## config.mk

```make
export PLATFORM = ihp-sg13g2
export DESIGN_NAME = wb_regfile
export DESIGN_NICKNAME = d
export VERILOG_FILES = /design/src/rtl/wb_regfile.sv
export SDC_FILE = /design/constraint.sdc
export NUM_CORES = 2
export LEC_CHECK = 0
export ABC_AREA = 1
export BUFFER_PORTS_ARGS = -buffer_cell sg13g2_buf_2
export CAP_MARGIN = 5
export CORE_MARGIN = 22
export CORE_UTILIZATION = 40
export CTS_BUF_LIST = sg13g2_buf_16
export DETAILED_ROUTE_END_ITERATION = 12
export PLACE_DENSITY = 0.63
export REMOVE_ABC_BUFFERS = 1
export SYNTH_ARGS = -nofsm -noshare
export SYNTH_HDL_FRONTEND = slang
export SYNTH_SLANG_ARGS = --single-unit
```

## constraint.sdc

```tcl
create_clock -name clk -period 2.36 [get_ports clk]
set_input_delay 0.472 -clock clk [delete_from_list [all_inputs] [get_ports clk]]
set_output_delay 0.472 -clock clk [all_outputs]
set_load 0.01 [all_outputs]
```

## src/rtl/wb_regfile.sv

```systemverilog
// RV32I write-back register file: x1..x31 storage, two combinational source
// ports with optional write-through, a handshaked debug read port and a commit counter.
module wb_regfile #(
  parameter int DATA_WIDTH = 32,
  parameter bit BYPASS_EN  = 1'b1
) (
  input  logic                  clk,
  input  logic                  rst_n,
  input  logic [4:0]            mem_wb_rd,
  input  logic                  mem_wb_reg_write,
  input  logic [DATA_WIDTH-1:0] mem_wb_wdata,
  input  logic [4:0]            id_rs1,
  input  logic [4:0]            id_rs2,
  output logic [DATA_WIDTH-1:0] id_rs1_data,
  output logic [DATA_WIDTH-1:0] id_rs2_data,
  input  logic                  dbg_req,
  input  logic [4:0]            dbg_addr,
  output logic                  dbg_ack,
  output logic [DATA_WIDTH-1:0] dbg_rdata,
  output logic [31:0]           wb_count
);

  localparam logic [0:0] ST_IDLE = 1'b0;
  localparam logic [0:0] ST_ACK  = 1'b1;

  logic [DATA_WIDTH-1:0] regs [1:31];
  logic                  commit;
  logic [0:0]            state;
  logic [0:0]            state_next;
  logic [DATA_WIDTH-1:0] dbg_value;

  // x0 is hardwired, so a write addressed to it is neither stored nor counted.
  assign commit = mem_wb_reg_write && (mem_wb_rd != 5'd0);

  function automatic logic [DATA_WIDTH-1:0] read_value(input logic [4:0] idx);
    logic [DATA_WIDTH-1:0] value;
    if (idx == 5'd0) begin
      value = '0;
    end else if (BYPASS_EN && commit && (mem_wb_rd == idx)) begin
      value = mem_wb_wdata;
    end else begin
      value = regs[idx];
    end
    return value;
  endfunction

  always_ff @(posedge clk or negedge rst_n) begin
    if (!rst_n) begin
      for (int i = 1; i < 32; i++) begin
        regs[i] <= '0;
      end
    end else if (commit) begin
      regs[mem_wb_rd] <= mem_wb_wdata;
    end
  end

  always_ff @(posedge clk or negedge rst_n) begin
    if (!rst_n) begin
      wb_count <= 32'd0;
    end else if (commit) begin
      wb_count <= wb_count + 32'd1;
    end
  end

  always_comb begin
    id_rs1_data = read_value(id_rs1);
    id_rs2_data = read_value(id_rs2);
    dbg_value   = read_value(dbg_addr);
  end

  // ACK always falls back to IDLE, so a held request acks every other cycle.
  always_comb begin
    state_next = state;
    case (state)
      ST_IDLE: if (dbg_req) state_next = ST_ACK;
      ST_ACK:  state_next = ST_IDLE;
      default: state_next = ST_IDLE;
    endcase
  end

  always_ff @(posedge clk or negedge rst_n) begin
    if (!rst_n) begin
      state <= ST_IDLE;
    end else begin
      state <= state_next;
    end
  end

  always_ff @(posedge clk or negedge rst_n) begin
    if (!rst_n) begin
      dbg_rdata <= '0;
    end else if ((state == ST_IDLE) && dbg_req) begin
      dbg_rdata <= dbg_value;
    end
  end

  // Decoded from the state flop so reset removes the ack without waiting for an edge.
  assign dbg_ack = (state == ST_ACK);

endmodule

```

==> impl_metrics.ini <==
[die]
core_area_mm2 = 0.306
row_count = 146
ios = 185
dieArea_mm2 = 0.359
initial_core_util = 0.402
n_tap_cell = 0
die_width_um = 599
die-height_um = 599

[sta]
setup_violations = 0
worstMarginPinSlew_ps = 687
hold_violations = 0
max_freq_mhz = 425
fin_crit_ps = 2350
max_slew_margin = 0.726
drv_fanout = 3
drv_slew = 0
fin_crit_sh = 0.997
rsz0062_at_grt = true
finClkSkew_ps = 33.6
timing.final.ws_setup_ps = 7.09

[setup_path]
crit_chain = buf_8 > buf_1 > nand2_2 > buf_4 > buf_2 > nor3_1 > nor3_1 > a221oi_1 > nor2_1 > a22oi_1 > buf_2
end_kind = output port
crit_type = primary input to output port
slowest_delay_ps = 220
start_kind = primary input
cp_max_fo = 7
cpMaxStageDelayCell = a221oi_1
worst_ep_required_time_ps = 1890
crit_buf_inv = 5
arrival_ps = 1880
critPathTopFamily = buffers and inverters

[detailed_routing]
dr_wl_metal3_um = 206000
drt-metal2-wl_um = 182000
first_iter_violations = 8432
routed_wl_um = 448000
routedWlPerCell_um = 41.4
routed-via-count = 80400
ant_nets = 0
first_pass_iters = 6
detail_route.vias_per_cell = 7.44
wl_metal4_um = 55000
drc = 0

[synthesis]
synth_cell_types = 31
syn_avg_cell_area_um2 = 12.8
ys_top_cells_by_area = dfrbpq_1 42%, o21ai_1 15%, nand2_1 11%
netlist_area_mm2 = 0.123
synth.largest_area_cell = dfrbpq_1
ys_warn_count = 1
yosysSeqAreaShare = 0.420
synth_top_cell_area_share = 0.420
synth_cells = 9602
ys_seq_elements = 1057
synthFlopType = dfrbpq_1

[final_layout]
fin_cells = 10800
final_nets = 10900
area_growth_pct = 21.5
drive_gt1_frac = 0.129
mostFrequentLayoutCell = o21ai_1
utilization = 0.489
layout_common_cells = 2027 x o21ai_1, 1884 x nand2_1, 1173 x a21oi_1
final_area_mm2 = 0.150

[pwr]
comb_power_share = 0.155
ir_worst_vdd_mv = 13.6
p_leak_nw = 10800
power_switching_w = 0.0137
powerDensity_mw_per_mm2 = 383
power.share.switching = 0.239
p_seq_frac = 0.536
power_frac_clock = 0.309
p_int_w = 0.0437

[clocking]
cts.clk_slew.worst_paths_ps = 20
postCtsHoldBufs = 0
clk_path_buf_depth = 4
clkLatencyLatePin_ps = 460
cts_buffers = 182
h-tree-depth = 5
clockRootBuffer = buf_16
cts_tree = built
cts_sinks = 1057

[run]
cap_violations = 0

[grt]
grt_max_degree = 17
track_usage = 0.154
first_global_vias = 72900
grt.overflow.total = 0
antenna_found_initial = 5
grt_first_pass_wirelength_um = 622000

[placement]
place_area_mm2 = 0.138
numPortBuffers = 184
dpl.hpwl_um = 344000
dp_worst_setup_slack_ps = -759
dpl.cell_count = 10600
gp_congestion = 0.583

[run_status]
outcome = finished, violations left
violations = fanout limit

[worst_hold_path]
hp-class = primary input to flip-flop
-- Yosys cell counts, types with 10 or more instances --
cell and instances:
xnor2_1 26, a221oi_1 88, nand2_1 1891, nor2b_1 29
nand4_1 89, nand3b_1 23, dfrbpq_1 1057, a22oi_1 243
nor4_1 12, buf_1 1236, mux2_1 18, and2_1 30
nor3_1 69, nand3_1 614, o21ai_1 2027, a21o_1 68
xor2_1 10, nand2b_1 115, a21oi_1 1202, inv_1 581
buf_2 12, nor2_1 136
-- registers in the layout, summed over array words and instances (netlist names) --
signal	flops
dbg_ack	1
dbg_rdata	32
regs	992
wb_count	32
-- worst register-to-register path, stage delays in order (launching register included) --
cell	delay, ps
dfrbpq_1	250
nand2_2	70
nor2b_2	60
nand4_1	190
nor3_2	120
nand4_1	240
nor3_2	140
nand3_1	180
nor2b_2	120
nand2_1	140
nor2_1	130
nand2_1	80
a21oi_1	70
-- power groups by stage --
stage          clock [W]  sequential, W  combinational, W
6_report          0.0177         0.0307           0.00890
5_1_grt           0.0183         0.0310           0.00966
4_1_cts           0.0176         0.0306           0.00845
3_5_place_dp           0         0.0308           0.00834
3_3_place_gp           0         0.0307           0.00812
2_1_floorplan          0         0.0299           0.00482
-- logic make-up (layout without fill, tap and decap cells) --
logic type	Yosys count	after routing	share of synthesized area
AOI/OAI and AO/OA	3628	3628	0.276
and+or+nand+nor	3025	3025	0.196
buffers and inverters	1838	3036	0.101
muxes	18	18	0.00265
DFF	1057	1057	0.420
xor gates and xnor gates	36	36	0.00424
other	0	7	0
-- timing repair --
| item | in CTS | in global routing |
|---|---|---|
| resized for setup | 135 | 222 |
| setup endpoints to repair | 64 | 64 |
| gates cloned | 0 | 0 |
| pin swaps | 24 | 115 |
| setup buffers | 10 | 36 |
-- path summary, 6_finish.rpt --
| path | from | end | slack, ps | cells past startpoint |
|---|---|---|---|---|
| setup / recovery | id_rs2[0] | id_rs2_data[29] | 7 | 11 |
| hold / removal | mem_wb_wdata[6] | dbg_rdata[6] | 240 | 3 |
| setup reg to reg | wb_count[0] | wb_count[23] | 470 | 12 |
| hold reg to reg | wb_count[30] | wb_count[30] | 280 | 1 |
| max in group asynchronous | rst_n | regs[566] | 1100 | 5 |
| min in group asynchronous | rst_n | regs[310] | 580 | 2 |
-- area by class of cell --
type / count / area, um2
Fill cell: 18000 / 156000
Multi-Input combinational cell: 6707 / 59400
Sequential cell: 1057 / 51800
Timing Repair Buffer: 2265 / 26800
Clock buffer: 188 / 8530
Inverter: 582 / 3270
Antenna cell: 7 / 38.1
Clock inverter: 1 / 5.44
-- stage by stage --
step | power (W) | hold WS [ps] | setup TNS, ps
4_1_cts | 0.0567 | 60.9 | -26.7
5_1_grt | 0.0589 | 38.4 | -907
2_1_floorplan | 0.0348 | 268 | -306050
3_3_place_gp | 0.0389 | 272 | -15700
6_report | 0.0574 | 242 | 0
3_5_place_dp | 0.0391 | 281 | -21810
-- per-layer routing --
layer	up-vias	track usage	part of all wire
Metal5	-	0.00405	0.011
Metal4	397	0.0279	0.12
Metal2	38000	0.333	0.41
Metal1	35800	-	-
Metal3	6239	0.259	0.46
No activity file was read; power rests on OpenSTA's default activity.
